`src/rtl/uart_pkg.sv`:
```
// Shared UART definitions used by the RX deframer, the TX framer and the SIPO.
//   PAR_EVEN / PAR_ODD : parity-mode encodings driven on the parity_odd inputs.
//   frame_width()      : total bits in one frame (start + data + parity + stop).
package uart_pkg;

    localparam logic PAR_EVEN = 1'b0;
    localparam logic PAR_ODD  = 1'b1;

    function automatic int frame_width(input int data_w, input int parity_en,
                                       input int stop_bits);
        return 1 + data_w + parity_en + stop_bits;
    endfunction

endpackage

```
`src/rtl/uart_sync_fifo.sv`:
```
// Generic single-clock FIFO with wrap-bit pointers.
// Ports:
//   clk, rst   : clock, synchronous active-high reset (empties the queue)
//   i_push     : write request; refused when full unless a pop happens too
//   i_wr_data  : entry to write
//   i_pop      : read request; ignored when empty
//   o_rd_data  : head entry (combinational), zero while empty
//   o_full     : DEPTH entries held
//   o_empty    : no entries held
module uart_sync_fifo #(
    parameter int WIDTH = 10,
    parameter int DEPTH = 4
) (
    input  logic             clk,
    input  logic             rst,
    input  logic             i_push,
    input  logic [WIDTH-1:0] i_wr_data,
    input  logic             i_pop,
    output logic [WIDTH-1:0] o_rd_data,
    output logic             o_full,
    output logic             o_empty
);

    localparam int AW = $clog2(DEPTH);

    logic [AW:0]      r_wr_ptr;
    logic [AW:0]      r_rd_ptr;
    logic [WIDTH-1:0] r_mem [DEPTH];

    logic w_do_push;
    logic w_do_pop;

    assign o_empty = (r_wr_ptr == r_rd_ptr);
    // Same slot index but opposite lap bit: writer is a full lap ahead.
    assign o_full  = (r_wr_ptr[AW] != r_rd_ptr[AW]) &&
                     (r_wr_ptr[AW-1:0] == r_rd_ptr[AW-1:0]);

    assign w_do_pop  = i_pop & ~o_empty;
    // A pop in the same cycle frees the slot being written when full.
    assign w_do_push = i_push & (~o_full | w_do_pop);

    always_ff @(posedge clk) begin
        if (rst) begin
            r_wr_ptr <= '0;
            r_rd_ptr <= '0;
        end else begin
            if (w_do_push) r_wr_ptr <= r_wr_ptr + 1'b1;
            if (w_do_pop)  r_rd_ptr <= r_rd_ptr + 1'b1;
        end
    end

    always_ff @(posedge clk) begin
        if (w_do_push) r_mem[r_wr_ptr[AW-1:0]] <= i_wr_data;
    end

    // Storage is not reset, so mask stale contents while empty.
    assign o_rd_data = o_empty ? '0 : r_mem[r_rd_ptr[AW-1:0]];

endmodule

```
`src/rtl/uart_rx_deframe_fifo.sv`:
```
// UART receive deframer: splits a parallel frame into fields, checks parity
// and framing, queues data plus error flags, and keeps status counters.
// Ports:
//   clk, rst                   : clock, synchronous active-high reset
//   frame_parallel, frame_ready: one frame from the SIPO per ready pulse
//   parity_odd                 : 0 even / 1 odd parity
//   data_payload, data_parity_err, data_frame_err, data_valid, data_ready
//                              : head-of-queue entry with valid/ready pop
//   overrun                    : sticky, a frame was dropped on a full queue
//   err_clear                  : clears overrun and all counters
//   parity_err_cnt, frame_err_cnt, overrun_cnt : saturating error counters
module uart_rx_deframe_fifo
    import uart_pkg::*;
#(
    parameter int DATA_W     = 8,
    parameter int PARITY_EN  = 1,
    parameter int STOP_BITS  = 1,
    parameter int FIFO_DEPTH = 4,
    parameter int CNT_W      = 8,
    localparam int FRAME_W   = frame_width(DATA_W, PARITY_EN, STOP_BITS)
) (
    input  logic               clk,
    input  logic               rst,
    input  logic [FRAME_W-1:0] frame_parallel,
    input  logic               frame_ready,
    input  logic               parity_odd,
    output logic [DATA_W-1:0]  data_payload,
    output logic               data_parity_err,
    output logic               data_frame_err,
    output logic               data_valid,
    input  logic               data_ready,
    output logic               overrun,
    input  logic               err_clear,
    output logic [CNT_W-1:0]   parity_err_cnt,
    output logic [CNT_W-1:0]   frame_err_cnt,
    output logic [CNT_W-1:0]   overrun_cnt
);

    localparam int ENTRY_W = DATA_W + 2;

    // Field slicing. Bit DATA_W+1 is the parity bit when PARITY_EN=1; with no
    // parity it is the first stop bit and the parity result is forced to 0.
    logic                 w_start;
    logic [DATA_W-1:0]    w_data;
    logic                 w_par_bit;
    logic [STOP_BITS-1:0] w_stop;
    logic                 w_parity_err;
    logic                 w_frame_err;

    assign w_start      = frame_parallel[0];
    assign w_data       = frame_parallel[DATA_W:1];
    assign w_par_bit    = frame_parallel[DATA_W+1];
    assign w_stop       = frame_parallel[FRAME_W-1 -: STOP_BITS];
    assign w_parity_err = (PARITY_EN != 0) &&
                          ((^{w_data, w_par_bit}) != (parity_odd == PAR_ODD));
    assign w_frame_err  = w_start | ~(&w_stop);

    // Capture stage
    logic              r_s1_valid;
    logic [DATA_W-1:0] r_s1_data;
    logic              r_s1_perr;
    logic              r_s1_ferr;

    always_ff @(posedge clk) begin
        if (rst) begin
            r_s1_valid <= 1'b0;
            r_s1_data  <= '0;
            r_s1_perr  <= 1'b0;
            r_s1_ferr  <= 1'b0;
        end else begin
            r_s1_valid <= frame_ready;
            if (frame_ready) begin
                r_s1_data <= w_data;
                r_s1_perr <= w_parity_err;
                r_s1_ferr <= w_frame_err;
            end
        end
    end

    // Enqueue stage
    logic [ENTRY_W-1:0] w_head;
    logic               w_full;
    logic               w_empty;
    logic               w_pop;
    logic               w_drop;

    uart_sync_fifo #(
        .WIDTH(ENTRY_W),
        .DEPTH(FIFO_DEPTH)
    ) u_fifo (
        .clk       (clk),
        .rst       (rst),
        .i_push    (r_s1_valid),
        .i_wr_data ({r_s1_ferr, r_s1_perr, r_s1_data}),
        .i_pop     (data_ready),
        .o_rd_data (w_head),
        .o_full    (w_full),
        .o_empty   (w_empty)
    );

    assign data_valid      = ~w_empty;
    assign data_payload    = w_head[DATA_W-1:0];
    assign data_parity_err = w_head[DATA_W];
    assign data_frame_err  = w_head[DATA_W+1];

    assign w_pop  = data_valid & data_ready;
    assign w_drop = r_s1_valid & w_full & ~w_pop;

    // Status: err_clear wins over any same-cycle increment or overrun set.
    // Errors on a dropped frame are still counted.
    always_ff @(posedge clk) begin
        if (rst || err_clear) begin
            overrun        <= 1'b0;
            parity_err_cnt <= '0;
            frame_err_cnt  <= '0;
            overrun_cnt    <= '0;
        end else begin
            if (w_drop) overrun <= 1'b1;
            if (r_s1_valid && r_s1_perr && parity_err_cnt != '1)
                parity_err_cnt <= parity_err_cnt + 1'b1;
            if (r_s1_valid && r_s1_ferr && frame_err_cnt != '1)
                frame_err_cnt <= frame_err_cnt + 1'b1;
            if (w_drop && overrun_cnt != '1)
                overrun_cnt <= overrun_cnt + 1'b1;
        end
    end

endmodule

```
`config.mk`:
```
export PLATFORM = asap7
export DESIGN_NAME = uart_rx_deframe_fifo
export DESIGN_NICKNAME = d
export VERILOG_FILES = /design/src/rtl/uart_pkg.sv /design/src/rtl/uart_sync_fifo.sv /design/src/rtl/uart_rx_deframe_fifo.sv
export SDC_FILE = /design/constraint.sdc
export NUM_CORES = 1
export LEC_CHECK = 0
export CAP_MARGIN = 0
export CORE_MARGIN = 1
export CORE_UTILIZATION = 40
export CORNER = WC
export CTS_CLUSTER_SIZE = 24
export DETAILED_ROUTE_END_ITERATION = 12
export DONT_BUFFER_PORTS = 1
export PLACE_DENSITY = 0.65
export SLEW_MARGIN = 10
export SYNTH_ARGS = -nofsm -noshare
export SYNTH_HDL_FRONTEND = slang
export SYNTH_SLANG_ARGS = --single-unit
```
`constraint.sdc`:
```
# times in ps, capacitances in fF
create_clock -name clk -period 550 [get_ports clk]
set_input_delay 27.5 -clock clk [delete_from_list [all_inputs] [get_ports clk]]
set_output_delay 27.5 -clock clk [all_outputs]
set_load 1 [all_outputs]
```
* Word-level counts from Yosys, hierarchy flattened *
Memories as Yosys holds them, arrays and structs flattened. A register that Yosys moved wholly into a read port is not among the register bits.
Index checks and enable logic that the tools add are counted.

cells by class
  $add $sub $neg = 5
  $mul = 0
  divide/modulo/power cells = 0
  magnitude comparators = 0
  equality and inequality tests = 7
  shift operators = 0
  multiplexer cells = 5
  bitwise operators = 10
  reduce and logical (&&, ||, !) cells = 8

operators with widths
  cell                                          number
  adder 8 x 1 -> 8 bit (second input constant)  3
  != test 8 bit (second input constant)         3
  2-to-1 mux 10 bit                             1
  XOR reduction 9 bit                           1
  adder 3 x 1 -> 3 bit (second input constant)  2
  logical AND 1 bit                             6
  AND 1 bit                                     4
  2-to-1 mux 2 bit                              2
  NOT 1 bit                                     4
  equality test 3 bit                           1
  equality test 2 bit                           1
  2-to-1 mux 1 bit                              2
  != test 1 bit                                 2
  bitwise OR 1 bit                              2
  logical OR 1 bit                              1

storage, ports and cells
  bits in registers = 42
  latch bits = 0
  RAM bits = 40
  ROM bits = 0
  input port bits = 17
  output and inout port bits = 36
  word-level logic and storage cells = 46
  memories = 1

memory list
  name          words  bits a word  rd ports  clocked after Yosys merged registers in  write ports  RTL line              RTL
  u_fifo.r_mem  4      10           1         1                                        1            uart_sync_fifo.sv:28  logic [WIDTH-1:0] r_mem [DEPTH];

* Logic depth before layout (Yosys ltp) *
Gate-level depths: netlist (run 1).

  depth after elaboration = 7
  depth in mapped cells = 6
  mapped depth without buffers = 5

* By module *
Synthesis (run 1) repeated with hierarchy kept, for this count alone.

second synthesis, totals
  cells, all modules = 485
  area, all modules = 59.457 µm²

by module, submodules not included
  module                times used  cells each  area each (µm²)  seq. area each (µm²)
  uart_sync_fifo        1           281         33.913           13.997
  uart_rx_deframe_fifo  1           204         25.544           10.498

* Least setup slack after synthesis (run 1) *
No wires, ideal clock.

  kind = register to register
  start point = reg u_fifo.r_wr_ptr[1]
  end point = reg overrun_cnt[6]
  library setup time = 27.6 ps
  data arrival time = 404.7 ps
  required time = 522.4 ps
  setup slack = 117.7 ps
  stages on the path, launching flop included = 7
  buffers on the path = 1
  period minus slack after synthesis = 432.3 ps
  cell sequence = DFFHQNx1 XOR2x1 OR5x1 BUFx6f OR5x1 XNOR2x1 AND2x4

between the ends
  cells in the longest elaborated chain, start to end = 6
  elaborated cells on any way between the ends = 9
  classes of those cells = eq/ne: 2; bitwise: 5; reduce/logical: 2

RTL lines
  item                    RTL line                     RTL
  start, declared         uart_sync_fifo.sv:26         logic [AW:0] r_wr_ptr;
  start signal, assigned  uart_sync_fifo.sv:47         if (w_do_push) r_wr_ptr <= r_wr_ptr + 1'b1;
  equality test 3 bit     uart_sync_fifo.sv:33         assign o_empty = (r_wr_ptr == r_rd_ptr);
  NOT 1 bit               uart_rx_deframe_fifo.sv:101  assign data_valid = ~w_empty;
  AND 1 bit               uart_rx_deframe_fifo.sv:106  assign w_pop = data_valid & data_ready;
  NOT 1 bit               uart_rx_deframe_fifo.sv:107  assign w_drop = r_s1_valid & w_full & ~w_pop;
  AND 1 bit (*)           uart_rx_deframe_fifo.sv:107
  logical AND 1 bit (*)   uart_rx_deframe_fifo.sv:123  if (w_drop && overrun_cnt != '1)
  end signal, assigned    uart_rx_deframe_fifo.sv:124  overrun_cnt <= overrun_cnt + 1'b1;
  end, declared           uart_rx_deframe_fifo.sv:36   output logic [CNT_W-1:0] overrun_cnt

Every way passes the cells marked *; elsewhere a longest branch is shown, timed or not.
A chain may end at the register's enable or synchronous reset.

==> flow_summary.json, run 1 <==
{
  "clk_latency_ps": 93,
  "r2r_cells": 6,
  "row_count": 44,
  "min_path_cells": 3,
  "max-slew-margin-rel_pct": 14.9,
  "final_cell_count_no_fill": 544,
  "hpwlAfterDp_um": 695,
  "wirelength_um": 968,
  "die_h_um": 14.0,
  "cts_sinks": 84,
  "max_freq_mhz": 2130,
  "grt_pass1_vias": 3195,
  "status": "complete, no violations",
  "synthesis.area_um2": 57.7,
  "gp_congestion": 0.543,
  "wl_m4_um": 63,
  "clk_pin_slew_worst_paths_ps": 36,
  "initial_core_util_pct": 40.5,
  "crit_path_start_kind": "register",
  "p_per_area_nw_per_um2": 5620,
  "critical_path_class": "register to output pin",
  "io_pins": 53,
  "die-area_um2": 196,
  "clock-root-buffer": "BUFx4",
  "hold_viol": 0,
  "clock_skew_ps": 6.33,
  "grt-ovfl-total": 0,
  "slew_violations": 0,
  "core_area_um2": 142,
  "cts_tree": "done",
  "grt_pass1_wl_um": 1540,
  "netlist.area_leader.share_pct": 42.4,
  "dpl.cell_count": 498,
  "ys_async_sr_fraction_pct": 0,
  "whs_ps": 8.09,
  "cp-end-kind": "output pin",
  "portBuffers": 0,
  "arrival_ps": 441,
  "ant_nets": 0,
  "synth_warnings": 1,
  "cts_buffer_depth": 2,
  "synth_nets": 456,
  "path_max_fanout": 40,
  "ys_ff_latch": 84,
  "hp-class": "input pin to register",
  "wire_per_inst_um": 1.78,
  "synth_area_leaders": "DFFHQNx1 42%, NAND2x1 7.9%, OA211x2 6.1%",
  "synth_cells": 439,
  "finalSetupViolCount": 0,
  "synthMostInstantiatedCell": "DFFHQNx1",
  "rsz0062_at_grt": "false",
  "cap_violations": 0,
  "cp.required_ps": 523,
  "drive_gt1_share_pct": 38.6,
  "tns_ps": 0,
  "nets": 469,
  "post-cts-setup-buffers": 0,
  "first_pass_iters": 4,
  "post-route-period-util_pct": 85.3,
  "drt-initial-drc-count": 54,
  "m3WireLength_um": 444,
  "synthFlopType": "DFFHQNx1",
  "syn_avg_cell_area_um2": 0.132,
  "ir_worst_vdd_mv": 1.48,
  "chipWidth_um": 14.0,
  "worst_pin_slew_ps": 272,
  "antennaDiodeCount": 0,
  "synth_top_area_cell": "DFFHQNx1",
  "vias": 3494,
  "p_leak_nw": 755,
  "seq_area_frac_synth_pct": 42.4,
  "vias_per_cell": 6.42,
  "synth_cell_types": 27,
  "wl_m2_um": 415,
  "cts_buffers": 9,
  "htreeDepth": 3,
  "grt_max_degree": 41,
  "grt.total_usage_pct": 6.22,
  "post-route-drc-count": 0,
  "fin_crit_ps": 469,
  "area_growth_pct": 7.32,
  "yosys-top-cells-count": "84 x DFFHQNx1, 56 x INVx1, 52 x NAND2x1"
}
==> critical path, stage by stage (launching register included) <==
cell	delay [ps]
DFFHQNx2	201
NAND2x1	29
OA211x2	64
OA21x2	42
==> power breakdown <==
part / switching (mW) / internal [mW] / leakage [nW]
clock network: 0.0448 / 0.0341 / 23.5
registers: 0.0172 / 0.179 / 236
logic: 0.0291 / 0.0436 / 495
==> layout make-up <==
class / instances / area [um^2]
sequential: 84 / 24.5
fill: 701 / 80.5
clock inverter: 1 / 0.0729
clock buffer: 14 / 1.41
multi-input combinational: 267 / 28.4
timing repair buffer: 34 / 2.57
inverter: 56 / 2.45
tap: 88 / 2.57
==> state kept, by name, indices dropped and copies added (netlist names), named ones only <==
register / count
frame_err_cnt: 8
r_s1_perr: 1
r_s1_ferr: 1
r_s1_data: 8
overrun: 1
u_fifo.r_wr_ptr: 3
parity_err_cnt: 8
u_fifo.r_rd_ptr: 3
overrun_cnt: 8
r_s1_valid: 1
u_fifo.r_mem: 40
==> metrics by stage <==
stage          total power, mW  util (%)  area [um^2]  setup WS (ps)
3_3_place_gp             0.270      40.9         58.2            104
2_1_floorplan            0.265         -         57.7            118
4_1_cts                  0.351      43.5         62.0           77.7
5_1_grt                  0.360      43.5         62.0           58.7
6_report                 0.348      43.5         62.0           81.1
3_5_place_dp             0.271      40.9         58.2           99.6
==> cell usage in the layout, fill, tap and decap left out, types with 3 or more instances in the layout <==
| cell | n |
|---|---|
| AND2x2 | 32 |
| AND3x1 | 12 |
| AND4x1 | 3 |
| AO21x1 | 3 |
| AOI21x1 | 26 |
| BUFx2 | 34 |
| BUFx4 | 9 |
| BUFx4f | 3 |
| DFFHQNx1 | 83 |
| INVx1 | 56 |
| NAND2x1 | 52 |
| NOR2x1 | 7 |
| OA211x2 | 30 |
| OA21x2 | 32 |
| OAI21x1 | 10 |
| OR2x2 | 3 |
| OR3x1 | 12 |
| OR4x1 | 5 |
| OR5x1 | 5 |
| XNOR2x1 | 3 |
| XNOR2x2 | 20 |
==> repair_timing <==
action,4_1_cts,5_1_grt
hold buffers,31,0
endpoints found under the hold margin,21,0
gates resized for setup,0,0
==> final timing paths <==
kind	slack (ps)	from	endpoint
worst min-delay path	8	frame_parallel[2]	r_s1_data[1]$_SDFFE_PP0P_
worst min register to register	80	u_fifo.r_mem[0][5]$_DFFE_PP_	u_fifo.r_mem[0][5]$_DFFE_PP_
worst max-delay path	81	register	data_frame_err
worst max register to register	95	u_fifo.r_wr_ptr[1]$_SDFFE_PP0P_	u_fifo.r_mem[3][0]$_DFFE_PP_
==> layer usage <==
metal,vias to the layer above,GRT usage (%),share of wire [%]
M1,1452,-,-
M2,1860,14.3,43
M6,0,0,0
M5,0,2.12,4.5
M4,44,2.30,6.5
M7,-,0,0
M3,138,11.7,46
==> cells by family (layout without fill, tap and decap cells) <==
kind of cell	count (synthesis)	after routing	synth area share, %
simple gates	140	140	22.4
buf+inv	88	105	8.41
xor+xnor	26	26	7.32
flops	84	84	42.4
compound gates	101	101	19.4
(Power assumes the default switching activity.)
==> run 2: changes to the inputs <==
--- a/config.mk
+++ b/config.mk
@@ -12,7 +12,6 @@
 export CTS_CLUSTER_SIZE = 24
 export DETAILED_ROUTE_END_ITERATION = 12
 export DONT_BUFFER_PORTS = 1
-export PLACE_DENSITY = 0.65
 export SLEW_MARGIN = 10
 export SYNTH_ARGS = -nofsm -noshare
 export SYNTH_HDL_FRONTEND = slang
==> run 2 against run 1 <==
Flip-flop and latch count is the same. Register-to-register slack lost 21 ps. Largest cell class unchanged. Via count grew 0.34%. Final area grew 1.2%. Largest power group unchanged.
==> flow_summary.json, run 2 (synthesis gave the netlist of run 1 again) <==
{
  "vias": 3506,
  "post-route-drc-count": 0,
  "wl_m4_um": 55,
  "drive_gt1_share_pct": 39.0,
  "p_leak_nw": 769,
  "crit_buf_inv": 0,
  "clk_latency_ps": 94,
  "dpl.cell_count": 498,
  "portBuffers": 0,
  "cts_buffers": 9,
  "slew_violations": 0,
  "arrival_ps": 550,
  "ant_nets": 0,
  "register_area_um2": 24.5,
  "grt-ovfl-total": 0,
  "p_comb_share_pct": 19.9,
  "cts_tree": "done",
  "power.switching_mw": 0.0939,
  "die-area_um2": 196,
  "post-route-period-util_pct": 86.7,
  "crit_path_start_kind": "register",
  "hp-class": "input pin to register",
  "clock-root-buffer": "BUFx4",
  "slowest_stage": "DFFHQNx1",
  "cts_sinks": 84,
  "multi_input_comb_area_um2": 28.4,
  "clock_skew_ps": 6.78,
  "initial_core_util_pct": 40.5,
  "layout_commonest_cell": "DFFHQNx1",
  "chipWidth_um": 14.0,
  "hold_viol": 0,
  "hold_path_end": "r_s1_data[2]$_SDFFE_PP0P_",
  "die_h_um": 14.0,
  "switching_share_pct": 25.1,
  "largest_reg_flops": 40,
  "timing.rr.start": "u_fifo.r_wr_ptr[1]$_SDFFE_PP0P_",
  "ir_worst_vdd_mv": 1.34,
  "critical_path_class": "register to register",
  "hpwlAfterDp_um": 697,
  "worst_pin_slew_ps": 258,
  "htreeDepth": 3,
  "core_area_um2": 142,
  "grt_pass1_wl_um": 1570,
  "cap_violations": 0,
  "cts_hold_repair.buffers": 31,
  "gp_congestion": 0.525,
  "clk_pin_slew_worst_paths_ps": 37,
  "m3WireLength_um": 430,
  "p_seq_share_pct": 52.3,
  "grt_max_degree": 28,
  "area_growth_pct": 8.66,
  "min_path_cells": 3,
  "wl_m2_um": 435,
  "rrSetupSlack_ps": 73,
  "grt.total_usage_pct": 6.27,
  "cts.repair.resized": 0,
  "cp-end-kind": "register",
  "intPower_mw": 0.279,
  "grt_pass1_vias": 3270,
  "first_pass_iters": 3,
  "r2r_cells": 5,
  "cts_buffer_depth": 2,
  "tns_ps": 0,
  "r2r_end": "u_fifo.r_mem[2][7]$_DFFE_PP_",
  "drt-initial-drc-count": 70,
  "max_freq_mhz": 2100,
  "worstHoldStart": "frame_parallel[3]",
  "path_max_fanout": 20,
  "fin_crit_ps": 477,
  "wirelength_um": 965,
  "max-slew-margin-rel_pct": 19.2,
  "vias_per_cell": 6.41,
  "rsz0062_at_grt": "false",
  "post-cts-setup-buffers": 0,
  "antennaDiodeCount": 0,
  "finalSetupViolCount": 0,
  "final_cell_count_no_fill": 547,
  "fill_cells": 733,
  "p_per_area_nw_per_um2": 5950,
  "status": "complete, no violations",
  "critPathTopFamily": "simple AND/OR/NAND/NOR gates",
  "row_count": 44,
  "nets": 471,
  "critPathMaxStageDelay_ps": 117,
  "io_pins": 53,
  "wire_per_inst_um": 1.76,
  "cp.required_ps": 623,
  "layout_common_cells": "83 x DFFHQNx1, 56 x INVx1, 52 x NAND2x1, 35 x BUFx2",
  "power_frac_clock_pct": 27.8,
  "cp_cell_sequence": "XOR2x1 > OR4x2 > AND4x1 > NAND2x1 > OA21x2"
}
==> run 2: worst max path at each step <==
stage,start,end,slack [ps],cells past startpoint
floorplan,u_fifo.r_wr_ptr[1]$_SDFFE_PP0P_,overrun_cnt[6]$_SDFFE_PP0P_,118,6
global placement,u_fifo.r_wr_ptr[1]$_SDFFE_PP0P_,u_fifo.r_mem[2][0]$_DFFE_PP_,85,5
detailed placement,u_fifo.r_wr_ptr[1]$_SDFFE_PP0P_,u_fifo.r_mem[2][7]$_DFFE_PP_,78,5
CTS,u_fifo.r_wr_ptr[1]$_SDFFE_PP0P_,u_fifo.r_mem[2][7]$_DFFE_PP_,74,5
global route,u_fifo.r_wr_ptr[1]$_SDFFE_PP0P_,u_fifo.r_mem[2][6]$_DFFE_PP_,60,5
finish,u_fifo.r_wr_ptr[1]$_SDFFE_PP0P_,u_fifo.r_mem[2][7]$_DFFE_PP_,73,5
==> run 2: layer usage <==
metal | up-vias | share of wire (%) | track usage, %
M7 | - | 0 | 0
M6 | 0 | 0 | 0
M3 | 124 | 45 | 11.2
M4 | 41 | 5.7 | 1.83
M2 | 1886 | 45 | 15.0
M1 | 1455 | - | -
M5 | 0 | 4.6 | 2.74
==> run 2: worst reg2reg max path: stages (launching register included) <==
cell and delay [ps]:
DFFHQNx1 117, XOR2x1 56, OR4x2 85, AND4x1 112, NAND2x1 48, OA21x2 40
==> run 2: per-stage QoR <==
stage	instance area, um^2	total power [mW]	utilization, %	setup WS [ps]	hold WS (ps)
CTS	62.6	0.375	43.9	73.5	3.29
floorplan	57.7	0.265	-	118	21.6
global route	62.7	0.385	44.1	60.0	1.28
finish	62.7	0.373	44.1	73.4	7.73
detailed placement	58.2	0.271	40.9	78.2	22.4
global placement	58.2	0.270	40.9	85.2	22.1
==> run 2: cell type report <==
class                           count  share of cell area, %
Clock buffer                       15                   3.30
Sequential cell                    84                   39.1
Inverter                           56                   3.90
Multi-Input combinational cell    267                   45.2
Tap cell                           88                   4.09
Timing Repair Buffer               36                   4.28
Clock inverter                      1                  0.116
==> run 2: power by group through the flow <==
stage	registers (mW)	logic, mW	clock network (mW)
4_1_cts	0.195	0.0745	0.105
3_3_place_gp	0.201	0.0694	0
5_1_grt	0.197	0.0785	0.110
2_1_floorplan	0.198	0.0675	0
6_report	0.195	0.0743	0.104
3_5_place_dp	0.201	0.0699	0
==> run 3: changes to the inputs <==
--- a/config.mk
+++ b/config.mk
@@ -12,6 +12,7 @@
 export CTS_CLUSTER_SIZE = 24
 export DETAILED_ROUTE_END_ITERATION = 12
 export DONT_BUFFER_PORTS = 1
+export PLACE_DENSITY = 0.58
 export SLEW_MARGIN = 10
 export SYNTH_ARGS = -nofsm -noshare
 export SYNTH_HDL_FRONTEND = slang
==> run 3 against run 2 <==
Combinational power grew 2%. Clock skew is 0.37 ps higher. Flip-flop and latch count did not move. Global-route usage about the same. Largest power group unchanged. Clock power down 12%. Wire length is 0.73% higher. Cell count rose by 0.37%. Fmax fell by 0.30%. Sequential share of layout area fell by 0.063 points.
==> flow_summary.json, run 3 (synthesis gave the netlist of run 1 again) <==
{
  "htreeDepth": 3,
  "initial_core_util_pct": 40.5,
  "core_area_um2": 142,
  "timing.rr.start": "u_fifo.r_wr_ptr[1]$_SDFFE_PP0P_",
  "grt-ovfl-total": 0,
  "largest_reg_flops": 40,
  "cts_buffers": 9,
  "portBuffers": 0,
  "layout_commonest_cell": "DFFHQNx1",
  "nets": 473,
  "io_pins": 53,
  "hpwlAfterDp_um": 694,
  "chipWidth_um": 14.0,
  "critical_path_class": "register to register",
  "vias_per_cell": 6.47,
  "grt_pass1_wl_um": 1550,
  "post-cts-setup-buffers": 0,
  "vias": 3552,
  "wirelength_um": 972,
  "hold_path_end": "r_s1_data[3]$_SDFFE_PP0P_",
  "max_freq_mhz": 2090,
  "slew_violations": 0,
  "hold_viol": 0,
  "multi_input_comb_area_um2": 28.4,
  "r2r_end": "u_fifo.r_mem[2][4]$_DFFE_PP_",
  "crit_path_start_kind": "register",
  "area_growth_pct": 8.84,
  "gp_congestion": 0.527,
  "rrSetupSlack_ps": 72,
  "cap_violations": 0,
  "layout_common_cells": "83 x DFFHQNx1, 56 x INVx1, 52 x NAND2x1, 35 x BUFx2",
  "clock-root-buffer": "BUFx4",
  "ant_nets": 0,
  "status": "complete, no violations",
  "cts_buffer_depth": 2,
  "post-route-drc-count": 0,
  "clk_pin_slew_worst_paths_ps": 38,
  "grt.total_usage_pct": 6.24,
  "p_leak_nw": 773,
  "tns_ps": 0,
  "dpl.cell_count": 497,
  "startpoint": "u_fifo.r_wr_ptr[1]$_SDFFE_PP0P_",
  "row_count": 44,
  "rsz0062_at_grt": "false",
  "first_pass_iters": 3,
  "final_cell_count_no_fill": 549,
  "worstHoldStart": "frame_parallel[4]",
  "cp.required_ps": 622,
  "whs_ps": 7.96,
  "antennaDiodeCount": 0,
  "ir_worst_vdd_mv": 1.30,
  "cts_sinks": 84,
  "grt_pass1_vias": 3230,
  "register_area_um2": 24.5,
  "r2r_cells": 5,
  "die-area_um2": 196,
  "clk_latency_ps": 94,
  "drive_gt1_share_pct": 39.3,
  "post-route-period-util_pct": 86.9,
  "arrival_ps": 550,
  "clock_skew_ps": 7.14,
  "max-slew-margin-rel_pct": 19.1,
  "min_path_cells": 3,
  "hp-class": "input pin to register",
  "path_max_fanout": 20,
  "cts_tree": "done",
  "p_per_area_nw_per_um2": 5760,
  "finalSetupViolCount": 0,
  "wire_per_inst_um": 1.77,
  "worst_pin_slew_ps": 259,
  "grt_max_degree": 41,
  "cp-end-kind": "register",
  "fin_crit_ps": 478,
  "fill_cells": 731,
  "drt-initial-drc-count": 108,
  "die_h_um": 14.0
}
run 3: cell types whose count changed in the layout (fill, tap and decap cells not counted):
cell,previous run,this run
BUFx5,1,0
BUFx12,0,2
BUFx4f,2,3
INVx3,1,2
BUFx24,1,0
run 3: layer usage:
layer	wire [um]	track usage (%)
M5	44	2.70
M2	453	15.1
M4	57	2.07
M3	417	10.9
M7	0	0
M6	0	0
run 3: worst max-delay path by stage:
stage                                               to  slack, ps
after floorplan            overrun_cnt[6]$_SDFFE_PP0P_        118
after CTS                              data_payload[0]         72
after global placement    u_fifo.r_mem[2][0]$_DFFE_PP_         85
after global routing      u_fifo.r_mem[2][4]$_DFFE_PP_         56
after detailed placement  u_fifo.r_mem[2][4]$_DFFE_PP_         79
final                     u_fifo.r_mem[2][4]$_DFFE_PP_         72
run 3: worst max-delay path, stage by stage, from the launching register on:
cell and delay [ps]:
DFFHQNx1 119, XOR2x1 56, OR4x2 85, AND4x1 113, NAND2x1 42, OA21x2 39
run 3: through the flow:
step | utilization, % | total power, mW | area (um^2) | setup WS, ps
6_report | 44.1 | 0.362 | 62.8 | 72.0
5_1_grt | 44.1 | 0.374 | 62.8 | 55.9
4_1_cts | 43.6 | 0.363 | 62.2 | 71.9
3_5_place_dp | 40.8 | 0.271 | 58.1 | 79.2
3_3_place_gp | 40.8 | 0.270 | 58.1 | 85.1
2_1_floorplan | - | 0.265 | 57.7 | 118
run 3: layout make-up:
cell class,instances,share of cell area [%]
clock buffer,14,2.67
clock inverter,2,0.232
inverter,56,3.90
multi-input combinational,267,45.2
sequential,84,39.0
tap,88,4.08
timing repair buffer,38,4.94
run 3: report_power, final:
part           total, mW  switching [mW]  internal (mW)
Sequential         0.195          0.0159          0.179
Clock             0.0916          0.0477         0.0438
Combinational     0.0755          0.0306         0.0444
Total              0.362          0.0942          0.267
run 3: timing repair:
action | CTS | global route
gates resized for setup | 0 | 0
hold endpoints to repair | 23 | 3
hold buffers | 31 | 3
